===== config.mk =====
export PLATFORM = asap7
export DESIGN_NAME = gpio_seq
export DESIGN_NICKNAME = d
export VERILOG_FILES = /design/src/rtl/gpio_seq_pkg.sv /design/src/rtl/gpio_seq_mem.sv /design/src/rtl/gpio_seq.sv
export SDC_FILE = /design/constraint.sdc
export NUM_CORES = 1
export LEC_CHECK = 0
export BUFFER_PORTS_ARGS = -buffer_cell BUFx2_ASAP7_75t_R
export CORE_MARGIN = 1
export CORE_UTILIZATION = 30
export CORNER = BC
export DETAILED_ROUTE_END_ITERATION = 16
export PLACE_DENSITY_LB_ADDON = 0.3
export SYNTH_ARGS = -nofsm -noshare
export SYNTH_HDL_FRONTEND = slang
export SYNTH_SLANG_ARGS = --single-unit

===== constraint.sdc =====
# times in ps, capacitances in fF
create_clock -name clk_i -period 510 [get_ports clk_i]
set_input_delay 102 -clock clk_i [delete_from_list [all_inputs] [get_ports clk_i]]
set_output_delay 102 -clock clk_i [all_outputs]
set_load 1 [all_outputs]

===== src/rtl/gpio_seq_pkg.sv =====
// Shared definitions for the gpio pattern sequencer: register map, FSM states, bus payload.
package gpio_seq_pkg;

  // gpio peripheral register offsets
  localparam logic [31:0] GPIO_REG_DATA = 32'h0000_0000;

  // Sequencer register offsets (decoded on addr[4:0])
  localparam logic [4:0] SEQ_CTRL   = 5'h00;
  localparam logic [4:0] SEQ_STATUS = 5'h04;
  localparam logic [4:0] SEQ_LEN    = 5'h08;
  localparam logic [4:0] SEQ_HOLD   = 5'h0C;
  localparam logic [4:0] SEQ_PAT    = 5'h10;
  localparam logic [4:0] SEQ_PTR    = 5'h14;

  // CTRL bit positions
  localparam int unsigned CTRL_START = 0;
  localparam int unsigned CTRL_STOP  = 1;
  localparam int unsigned CTRL_LOOP  = 2;

  typedef enum logic [1:0] {
    ST_IDLE  = 2'd0,
    ST_WRITE = 2'd1,
    ST_HOLD  = 2'd2
  } state_e;

  // One gpio bus request
  typedef struct packed {
    logic [31:0] addr;
    logic [31:0] wdata;
    logic        we;
    logic        re;
  } gpio_req_t;

endpackage


===== src/rtl/gpio_seq_mem.sv =====
// Pattern storage: single write port, asynchronous read, contents not reset.
module gpio_seq_mem #(
  parameter int unsigned WIDTH = 8,
  parameter int unsigned DEPTH = 16,
  parameter int unsigned AW    = $clog2(DEPTH)
) (
  input  logic             clk,
  input  logic             we,
  input  logic [AW-1:0]    waddr,
  input  logic [WIDTH-1:0] wdata,
  input  logic [AW-1:0]    raddr,
  output logic [WIDTH-1:0] rdata
);

  logic [WIDTH-1:0] mem [DEPTH];

  // Write port
  always_ff @(posedge clk) begin
    if (we) mem[waddr] <= wdata;
  end

  assign rdata = mem[raddr];

endmodule


===== src/rtl/gpio_seq.sv =====
// gpio pattern sequencer with fixed-priority arbitration against host gpio accesses.
module gpio_seq
  import gpio_seq_pkg::*;
#(
  parameter int unsigned WIDTH  = 8,
  parameter int unsigned DEPTH  = 16,
  parameter int unsigned HOLD_W = 16
) (
  input  logic        clk_i,
  input  logic        rst_ni,
  input  logic [31:0] addr_i,
  input  logic [31:0] wdata_i,
  input  logic        we_i,
  input  logic        re_i,
  output logic [31:0] rdata_o,
  input  logic [31:0] host_gpio_addr_i,
  input  logic [31:0] host_gpio_wdata_i,
  input  logic        host_gpio_we_i,
  input  logic        host_gpio_re_i,
  output logic        host_gpio_ready_o,
  output logic [31:0] host_gpio_rdata_o,
  output logic [31:0] gpio_addr_o,
  output logic [31:0] gpio_wdata_o,
  output logic        gpio_we_o,
  output logic        gpio_re_o,
  input  logic [31:0] gpio_rdata_i,
  output logic        busy_o
);

  localparam int unsigned AW = $clog2(DEPTH);

  state_e            state_q, state_d;
  logic [AW-1:0]     idx_q, wptr_q;
  logic [AW:0]       len_q;
  logic [HOLD_W-1:0] hold_q, cnt_q;
  logic              done_q, loop_q;
  logic [WIDTH-1:0]  mem_rdata;

  logic busy, ctrl_wr, start_req, stop_req, cfg_wr, mem_we, last_step;
  logic start_acc, step_done, end_run;
  gpio_req_t host_req, bus_req;

  // Only addr[4:0] is decoded
  logic unused_addr;
  assign unused_addr = ^addr_i[31:5];

  assign busy      = (state_q != ST_IDLE);
  assign ctrl_wr   = we_i && (addr_i[4:0] == SEQ_CTRL);
  assign start_req = ctrl_wr && wdata_i[CTRL_START];
  assign stop_req  = ctrl_wr && wdata_i[CTRL_STOP];
  assign cfg_wr    = we_i && !busy;
  assign mem_we    = cfg_wr && (addr_i[4:0] == SEQ_PAT);
  assign last_step = ((AW+1)'(idx_q) + (AW+1)'(1)) >= len_q;

  gpio_seq_mem #(.WIDTH(WIDTH), .DEPTH(DEPTH), .AW(AW)) u_mem (
    .clk   (clk_i),
    .we    (mem_we),
    .waddr (wptr_q),
    .wdata (wdata_i[WIDTH-1:0]),
    .raddr (idx_q),
    .rdata (mem_rdata)
  );

  // FSM state register
  always_ff @(posedge clk_i) begin
    if (!rst_ni) state_q <= ST_IDLE;
    else         state_q <= state_d;
  end

  // FSM next state and step control
  always_comb begin
    state_d   = state_q;
    start_acc = 1'b0;
    step_done = 1'b0;
    end_run   = 1'b0;
    case (state_q)
      ST_IDLE: begin
        if (start_req && !stop_req && (len_q != '0)) begin
          start_acc = 1'b1;
          state_d   = ST_WRITE;
        end
      end
      ST_WRITE: begin
        if (hold_q == '0) step_done = 1'b1;
        else              state_d   = ST_HOLD;
      end
      ST_HOLD: begin
        if (cnt_q == '0) step_done = 1'b1;
      end
      default: state_d = ST_IDLE;
    endcase
    if (step_done) begin
      if (!last_step || loop_q) begin
        state_d = ST_WRITE;
      end else begin
        state_d = ST_IDLE;
        end_run = 1'b1;
      end
    end
    // Stop overrides everything and never sets done
    if (stop_req) begin
      state_d = ST_IDLE;
      end_run = 1'b0;
    end
  end

  // Datapath: config registers, step index, hold counter, status
  always_ff @(posedge clk_i) begin
    if (!rst_ni) begin
      idx_q  <= '0;
      wptr_q <= '0;
      len_q  <= '0;
      hold_q <= '0;
      cnt_q  <= '0;
      done_q <= 1'b0;
      loop_q <= 1'b0;
    end else begin
      if (ctrl_wr) loop_q <= wdata_i[CTRL_LOOP];
      if (start_acc) begin
        done_q <= 1'b0;
        idx_q  <= '0;
      end
      if (end_run) done_q <= 1'b1;
      if (state_q == ST_WRITE && hold_q != '0) cnt_q <= hold_q - HOLD_W'(1);
      if (state_q == ST_HOLD && cnt_q != '0)   cnt_q <= cnt_q - HOLD_W'(1);
      if (step_done) idx_q <= last_step ? '0 : idx_q + AW'(1);
      if (cfg_wr) begin
        case (addr_i[4:0])
          SEQ_LEN:  len_q  <= (wdata_i > 32'(DEPTH)) ? (AW+1)'(DEPTH) : wdata_i[AW:0];
          SEQ_HOLD: hold_q <= wdata_i[HOLD_W-1:0];
          SEQ_PAT:  wptr_q <= wptr_q + AW'(1);
          SEQ_PTR:  wptr_q <= wdata_i[AW-1:0];
          default: ;
        endcase
      end
    end
  end

  // Register read mux
  always_comb begin
    rdata_o = '0;
    if (re_i) begin
      case (addr_i[4:0])
        SEQ_STATUS: rdata_o = 32'({done_q, busy});
        SEQ_LEN:    rdata_o = 32'(len_q);
        SEQ_HOLD:   rdata_o = 32'(hold_q);
        SEQ_PTR:    rdata_o = 32'(wptr_q);
        default:    rdata_o = '0;
      endcase
    end
  end

  // Arbiter: sequencer owns the bus in WRITE, host passes through otherwise
  always_comb begin
    host_req = '{addr: host_gpio_addr_i, wdata: host_gpio_wdata_i,
                 we: host_gpio_we_i, re: host_gpio_re_i};
    bus_req  = host_req;
    if (state_q == ST_WRITE) begin
      bus_req = '{addr: GPIO_REG_DATA, wdata: 32'(mem_rdata), we: 1'b1, re: 1'b0};
    end
  end

  assign host_gpio_ready_o = (state_q != ST_WRITE);
  assign host_gpio_rdata_o = host_gpio_ready_o ? gpio_rdata_i : '0;
  assign gpio_addr_o       = bus_req.addr;
  assign gpio_wdata_o      = bus_req.wdata;
  assign gpio_we_o         = bus_req.we;
  assign gpio_re_o         = bus_req.re;
  assign busy_o            = busy;

endmodule

## Yosys cells after proc, flatten, opt, wreduce, memory -nomap -nowiden

Memory sizes are Yosys's and may differ from the RTL's. A register that Yosys moved wholly into a read port is not among the register bits.
Cells that the tools add are included.
W data, S select, Z words.

| storage, ports and cells | value |
|---|---|
| register bits | 49 |
| bits in latches | 0 |
| RAM bits | 128 |
| bits in read-only memories | 0 |
| input bits | 166 |
| output and inout port bits | 132 |
| word-level logic and storage cells | 88 |
| memories | 1 |

Memory list:

| memory | depth | width | read ports | clocked after Yosys merged registers in | wr ports | RTL line | source |
|---|---|---|---|---|---|---|---|
| u_mem.mem | 16 | 8 | 1 | 1 | 1 | gpio_seq_mem.sv:15 | `logic [WIDTH-1:0] mem [DEPTH];` |

| operators by class | value |
|---|---|
| add/subtract/negate cells | 5 |
| multipliers | 0 |
| divide/modulo/power cells | 0 |
| magnitude comparators | 2 |
| eq/ne operators | 11 |
| shift operators | 0 |
| muxes and demuxes | 30 |
| bitwise logic cells | 1 |
| reductions and logical operators | 30 |

Operator list:

| operator | count |
|---|---|
| $mux W66 | 1 |
| $pmux W16 S4 | 1 |
| $mux W16 | 3 |
| $gt A32 B5 Y1 const B | 1 |
| $logic_not A16 Y1 | 2 |
| $mux W32 | 1 |
| $reduce_bool A16 Y1 | 2 |
| $sub A16 B1 Y16 const B | 2 |
| $mux W4 | 5 |
| $mux W1 | 12 |
| $eq A5 B4 Y1 const B | 2 |
| $eq A5 B5 Y1 const B | 2 |
| $reduce_bool A2 Y1 | 5 |
| $logic_and A1 B1 Y1 | 9 |
| $add A4 B1 Y4 const B | 2 |
| $pmux W4 S2 | 1 |
| $mux W2 | 3 |
| $ne A3 B3 Y1 const B | 2 |
| $pmux W2 S3 | 1 |
| $reduce_and A2 Y1 | 3 |
| $add A4 B1 Y5 const B | 1 |
| $eq A5 B3 Y1 const B | 1 |
| $ge A5 B5 Y1 | 1 |
| $logic_not A5 Y1 | 1 |
| 13 further kinds | 15 |

## Logic depth before layout (Yosys ltp)

Gate-level depths: netlist of run 1.

| logic depth | value |
|---|---|
| word-level depth | 12 |
| depth in mapped cells | 9 |
| mapped depth without buffers | 8 |

## Hierarchy

Synthesis of run 1 repeated with hierarchy kept, for this count alone.

| second synthesis, totals | value |
|---|---|
| cell total of the unflattened synthesis | 1240 |
| area, all modules | 151.180 um^2 |

By module, submodules not included:

| module | instances | cells an instance | area each (um^2) | sequential area each (um^2) |
|---|---|---|---|---|
| gpio_seq_mem | 1 | 694 | 90.250 | 37.325 |
| gpio_seq | 1 | 546 | 60.930 | 14.288 |

## Worst setup path after synthesis of run 1

OpenSTA, ideal clock, no wires.

| timing path | value |
|---|---|
| path kind | input to output |
| start point | input port addr_i[4] |
| end point | output port rdata_o[10] |
| arrival | 222.5 ps |
| required time | 408.0 ps |
| setup slack | 185.5 ps |
| stages on the path | 5 |
| path buffers | 1 |
| path through | OR3x1 > OR3x1 > OR2x2 > BUFx2 > NOR2x1 |

| between the ends | value |
|---|---|
| longest elaborated chain between the ends | 3 |
| elaborated cells on any way between the ends | 6 |
| classes of those cells | eq/ne: 4; mux: 2 |

RTL lines:

| element | RTL line | source |
|---|---|---|
| from (decl) | gpio_seq.sv:11 | `input logic [31:0] addr_i,` |
| $eq A5 B5 Y1, or another cell as far along | gpio_seq.sv:143 | `case (addr_i[4:0])` |
| $pmux W16 S4 (*) | gpio_seq.sv:143 |  |
| $mux W16 (*) | gpio_seq.sv:142 | `if (re_i) begin` |
| to (decl) | gpio_seq.sv:15 | `output logic [31:0] rdata_o,` |

Mark *: on every way between the ends. The rest lies on a longest branch, timed or not.

==> results of run 1 <==
## final cells by class
class                           instances  area [sq um]
Clock buffer                           24          6.71
Clock inverter                          7         0.700
Fill cell                            2245           322
Inverter                               91          3.99
Multi-Input combinational cell        855          84.1
Sequential cell                       181          52.8
Tap cell                              164          4.78
Tie cell                               16         0.700
Timing Repair Buffer                  260          19.2
## through the flow
step           power [mW]  instances  utilization, %  hold slack, ps  worst slack [ps]
6_report             1.30       1598            35.0            45.4              78.9
5_1_grt              1.33       1598            35.0            46.3              66.0
4_1_cts              1.31       1598            35.0            45.3              88.5
3_5_place_dp        0.695       1567            33.5            44.7               152
3_3_place_gp        0.695       1567            33.5            45.0               153
2_1_floorplan       0.649       1266               -            43.7               186
## cell usage after synthesis (all sizes together)
| cell | instances |
|---|---|
| AO32 | 1 |
| AO221 | 3 |
| XOR2 | 5 |
| AND2 | 115 |
| AND3 | 33 |
| OA31 | 1 |
| INV | 91 |
| NAND3 | 2 |
| OA222 | 4 |
| AOI221 | 2 |
| AO21 | 55 |
| AND4 | 12 |
| AO211 | 1 |
| OR5 | 5 |
| OR2 | 15 |
| AO22 | 3 |
| MAJ | 1 |
| OA211 | 89 |
| OAI21 | 7 |
| NOR2 | 36 |
| OR4 | 14 |
| AO31 | 1 |
| OAI22 | 2 |
| AOI211 | 2 |
| OA21 | 150 |
| OR3 | 52 |
| BUF | 123 |
| AOI22 | 1 |
| NOR3 | 3 |
| AOI21 | 10 |
| XNOR2 | 6 |
| NAND2 | 219 |
| AND5 | 5 |
| DFFHQN | 181 |
| TIELO | 1 |
## critical path: stages (launching register included)
cell	delay (ps)
DFFHQNx1	41
INVx1	51
OA211x2	64
OR3x1	26
AND3x1	17
OA21x2	19
AO21x1	16
BUFx2	14
## sequential cells by signal, summed over array words and instances, names as in the netlist, named ones only
signal / flops
u_mem.mem: 128
loop_q: 1
hold_q: 16
done_q: 1
len_q: 5
idx_q: 4
state_q: 2
wptr_q: 4
cnt_q: 16
## worst max path at each step
stage / from / cells past startpoint / endpoint
CTS: state_q[0] / 6 / host_gpio_rdata_o[8]
global placement: addr_i[2] / 6 / rdata_o[14]
floorplan: addr_i[4] / 5 / rdata_o[10]
global route: register / 7 / gpio_wdata_o[3]
detailed placement: addr_i[2] / 6 / rdata_o[11]
finish: register / 7 / gpio_wdata_o[4]
## cell families (layout without fill, tap and decap cells)
family / after synthesis / in the layout
AOI/OAI and AO/OA: 332 / 332
xor gates and xnor gates: 11 / 11
and+or+nand+nor: 511 / 511
buffers and inverters: 214 / 382
adders and majority gates: 1 / 1
other: 1 / 16
DFF: 181 / 181
## routing by layer
metal | part of all wire (%) | vias up | track usage [%]
M7 | 0 | - | 0
M4 | 10 | 220 | 3.06
M6 | 0 | 0 | 0
M5 | 6.0 | 0 | 2.30
M1 | - | 4502 | -
M2 | 43 | 6223 | 18.9
M3 | 41 | 702 | 13.1
## power groups by stage
stage	Clock (mW)	Sequential (mW)	Combinational (mW)
after floorplan	0	0.567	0.0818
after global placement	0	0.568	0.128
after detailed placement	0	0.568	0.128
after CTS	0.628	0.551	0.128
after global routing	0.645	0.550	0.133
final	0.623	0.550	0.128
==> impl_metrics.yaml, run 1 <==
synthesis:
  ys_top_cells_by_area: "DFFHQNx1, NAND2x1, OA21x2"
  synth_cell_types: 44
  syn_avg_cell_area_sq_um: 0.120
  synth_comb_area_leader: "simple AND/OR/NAND/NOR gates"
  synth_xor_area_share_pct: 1.18
  synth-adder-area-share_pct: 0.0871
  ys_seq_area_share_pct: 35.0
  syn_inst: 1251
  synth_top_area_share_pct: 35.0
  synth-simple-area-share_pct: 30.7
  yosys_warnings: 1
  ys_ff_latch: 181
  synth_area_sq_um: 151
  yosysTopAreaCell: "DFFHQNx1"
  synth_compound_area_share_pct: 23.9
drt:
  drt_pass1_iterations: 5
  route.m4.wl_microns: 382
  drt-total-wl_microns: 3820
  route.detailed.drc: 0
  wl_m3_microns: 1570
  routedWlPerCell_microns: 2.39
  drt-m2-wl_microns: 1640
  vias: 11600
  antenna_left: 0
  via_per_inst: 7.29
  drtIter0Drc: 227
global_routing:
  grt_max_degree: 86
  grt-ovfl-total: 0
  grt_pass1_wl_microns: 5660
  grt_pass1_vias: 10400
  grtUsageTotal_pct: 7.57
setup_path:
  cp.required_ps: 408
  worstSetupPathType: "register to primary output"
  rr_endpoint: "cnt_q[13]"
  r2r-start: "cnt_q[0]"
  startpoint_type: "register"
  cp_max_fo: 32
  cp-end-kind: "primary output"
  r2r_slack_ps: 210
  cp.arrival_ps: 329
  reg2reg_depth: 7
floorplanning:
  core_area_sq_um: 495
  dieArea_sq_um: 596
  initial_utilization_pct: 30.4
  die_x_microns: 24.4
  ioPinCount: 298
  die_h_microns: 24.4
  rows: 82
placed_design:
  numPortBuffers: 254
  hpwlAfterDp_microns: 2710
  finalWeightedCongestion: 0.646
  place_area_sq_um: 166
worst_hold_path:
  hold-path-endpoint: "u_mem.mem[7][1]"
  holdPathStages: 2
  hp-class: "register to register"
  worstHoldStart: "u_mem.mem[7][1]"
cts:
  cts_buffer_depth: 2
  clk_pin_slew_ps: 11
  cts_made_buffers: 17
  cts_setup_buffers: 0
  clockRootBuffer: "BUFx8"
  htreeDepth: 4
  cts_tree: "built"
  hold_buffers: 0
  post_cts_resized: 0
  worstSkewPairLatency_ps: 61
  clock_sinks: 181
cells_and_area:
  diodes: 0
  drive_above_1_share_pct: 48.0
  area_delta_synth_final_pct: 14.8
  mostFrequentLayoutCells: "BUFx2, NAND2x1, DFFHQNx1"
  final_nets: 1588
  final_common_cell: "BUFx2"
  final_area_sq_um: 173
power:
  combPwrFrac_pct: 9.8
  p_int_mw: 1.00
  pwr-share-clk_pct: 47.9
  p_per_area_mw_per_mm2: 7520
  switchingPower_mw: 0.296
  leakagePower_nw: 125
  seqPwrFrac_pct: 42.3
  vdd_drop_max_mv: 3.26
  p_sw_share_pct: 22.8
timing:
  fin_tns_setup_ps: 0
  tightest_slew_ps: 169
  skew_ps: 5.07
  relSlewSlack_pct: 47.3
  fin_crit_sh_pct: 84.5
  clock.fmax_mhz: 2320
  period_needed_ps: 431
  finalSetupViolCount: 0
  maxSlewViolCount: 0
  finalHoldViolations: 0
  grt_setup_unrepaired: "false"
run_status:
  status: "completed"
job:
  cap_violations: 0
(Power assumes the default switching activity.)
==> run 2, diff against run 1 <==
clock period = 382 ps   (was 510 ps; I/O delays follow)
==> run 2 against run 1 <==
Effect of this change: count of clock-buffer cells in the layout is 4 higher; clock power is 51% higher; cell area is 1.3% higher; wire length hardly changed; sequential share of layout area is 0.38 points lower; largest power group unchanged.
==> impl_metrics.yaml, run 2 (synthesis gave the netlist of run 1 again) <==
cts:
  clock_sinks: 181
  worstSkewPairLatency_ps: 61
  cts_tree: "built"
  clk_pin_slew_ps: 12
  clockRootBuffer: "BUFx8"
  cts_made_buffers: 17
  cts_buffer_depth: 2
  htreeDepth: 4
cells_and_area:
  mostFrequentLayoutCells: "BUFx2, NAND2x1, DFFHQNx1"
  top_regs: "u_mem.mem: 128 flops, cnt_q: 16 flops, hold_q: 16 flops"
  final_common_cell: "BUFx2"
  diodes: 0
  fillers: 2300
  largest_reg_flops: 128
  final_nets: 1595
  top_register: "u_mem.mem"
  drive_above_1_share_pct: 48.4
  area_delta_synth_final_pct: 16.3
timing:
  whs_ps: 36.5
  finalHoldViolations: 0
  fin_tns_setup_ps: 0
  tightest_slew_ps: 123
  skew_ps: 5.49
  fin_crit_sh_pct: 98.6
  period_needed_ps: 377
  grt_setup_unrepaired: "false"
  relSlewSlack_pct: 61.5
  setup_slack_ps: 5.40
  clock.fmax_mhz: 2660
  finalSetupViolCount: 0
  maxSlewViolCount: 0
power:
  seqPwrFrac_pct: 39.8
  p_int_mw: 1.45
  p_sw_share_pct: 21.3
  leakagePower_nw: 128
  p_per_area_mw_per_mm2: 10500
  pwr-share-clk_pct: 51.0
  vdd_drop_max_mv: 3.94
  total_power_mw: 1.85
  switchingPower_mw: 0.394
  combPwrFrac_pct: 9.2
setup_path:
  r2r_slack_ps: 83
  r2r-start: "cnt_q[0]"
  cp.arrival_ps: 300
  startpoint_type: "register"
  critPathLaunch: "state_q[0]"
  cp.required_ps: 306
  rr_endpoint: "cnt_q[9]"
  reg2reg_depth: 7
  cp-end-kind: "primary output"
  cp_max_fo: 84
  worstSetupPathType: "register to primary output"
drt:
  via_per_inst: 7.27
  drt-total-wl_microns: 3820
  drtIter0Drc: 193
  drt_pass1_iterations: 4
  antenna_left: 0
  routedWlPerCell_microns: 2.38
  route.detailed.drc: 0
  vias: 11700
placed_design:
  hpwlAfterDp_microns: 2730
  finalWeightedCongestion: 0.661
  numPortBuffers: 254
  place_ws_ps: 55.9
floorplanning:
  die_h_microns: 24.4
  ioPinCount: 298
  initial_utilization_pct: 30.4
  dieArea_sq_um: 596
  die_x_microns: 24.4
  rows: 82
  core_area_sq_um: 495
worst_hold_path:
  worstHoldStart: "wdata_i[12]"
  holdPathStages: 2
  hp-class: "input pin to register"
  hold-path-endpoint: "hold_q[12]"
global_routing:
  grt-ovfl-total: 0
  grt_max_degree: 85
  grtUsageTotal_pct: 7.54
  grt_pass1_vias: 10400
  grt_pass1_wl_microns: 5660
job:
  cap_violations: 0
run_status:
  status: "completed"
[run 2: metal layers]
metal	vias to the layer above	GRT usage (%)	wire [microns]
M1	4517	-	-
M2	6249	19.0	1630
M3	692	13.0	1570
M4	219	2.93	371
M5	0	2.28	240
M6	0	0	0
M7	-	0	0
[run 2: per-stage QoR]
step                      util, %  std cells  area, sq um
after floorplan                 -       1266          151
after global routing         35.4       1606          175
after global placement       33.6       1573          166
final                        35.4       1606          175
after detailed placement     33.6       1573          166
after CTS                    35.4       1605          175
[run 2: timing repair]
action	CTS	global route
endpoints found under the setup margin	8	7
setup buffers	0	1
hold buffers	0	0
pin swaps	0	0
gates resized for setup	1	0
[run 2: layout make-up]
type                            count  area (sq um)  share of cell area, %
Inverter                           91          4.01                   2.29
Tap cell                          164          4.78                   2.73
Multi-Input combinational cell    855          84.1                   48.0
Timing Repair Buffer              267          20.1                   11.5
Clock inverter                      4         0.394                  0.225
Clock buffer                       28          8.22                   4.69
Tie cell                           16         0.700                  0.399
Sequential cell                   181          52.8                   30.1
[run 2: power by group through the flow]
stage | Sequential, mW | Clock (mW) | Combinational (mW)
floorplan | 0.757 | 0 | 0.109
global placement | 0.758 | 0 | 0.171
detailed placement | 0.758 | 0 | 0.171
CTS | 0.735 | 0.949 | 0.172
global route | 0.734 | 0.972 | 0.178
finish | 0.735 | 0.942 | 0.171
[run 2: worst max-delay path by stage]
| stage | end | slack (ps) | cells past startpoint |
|---|---|---|---|
| 2_1_floorplan | rdata_o[10] | 109 | 5 |
| 3_3_place_gp | gpio_wdata_o[4] | 57 | 7 |
| 3_5_place_dp | gpio_wdata_o[4] | 56 | 7 |
| 4_1_cts | gpio_wdata_o[2] | 2 | 8 |
| 5_1_grt | gpio_addr_o[18] | 0.2 | 6 |
| 6_report | gpio_wdata_o[23] | 5 | 6 |
[run 2: critical path, cell delays in order, from the launching register on]
cell      delay [ps]
DFFHQNx1          46
INVx1             14
AND2x2            30
INVx2             34
BUFx24            38
AND2x2            29
BUFx2             15
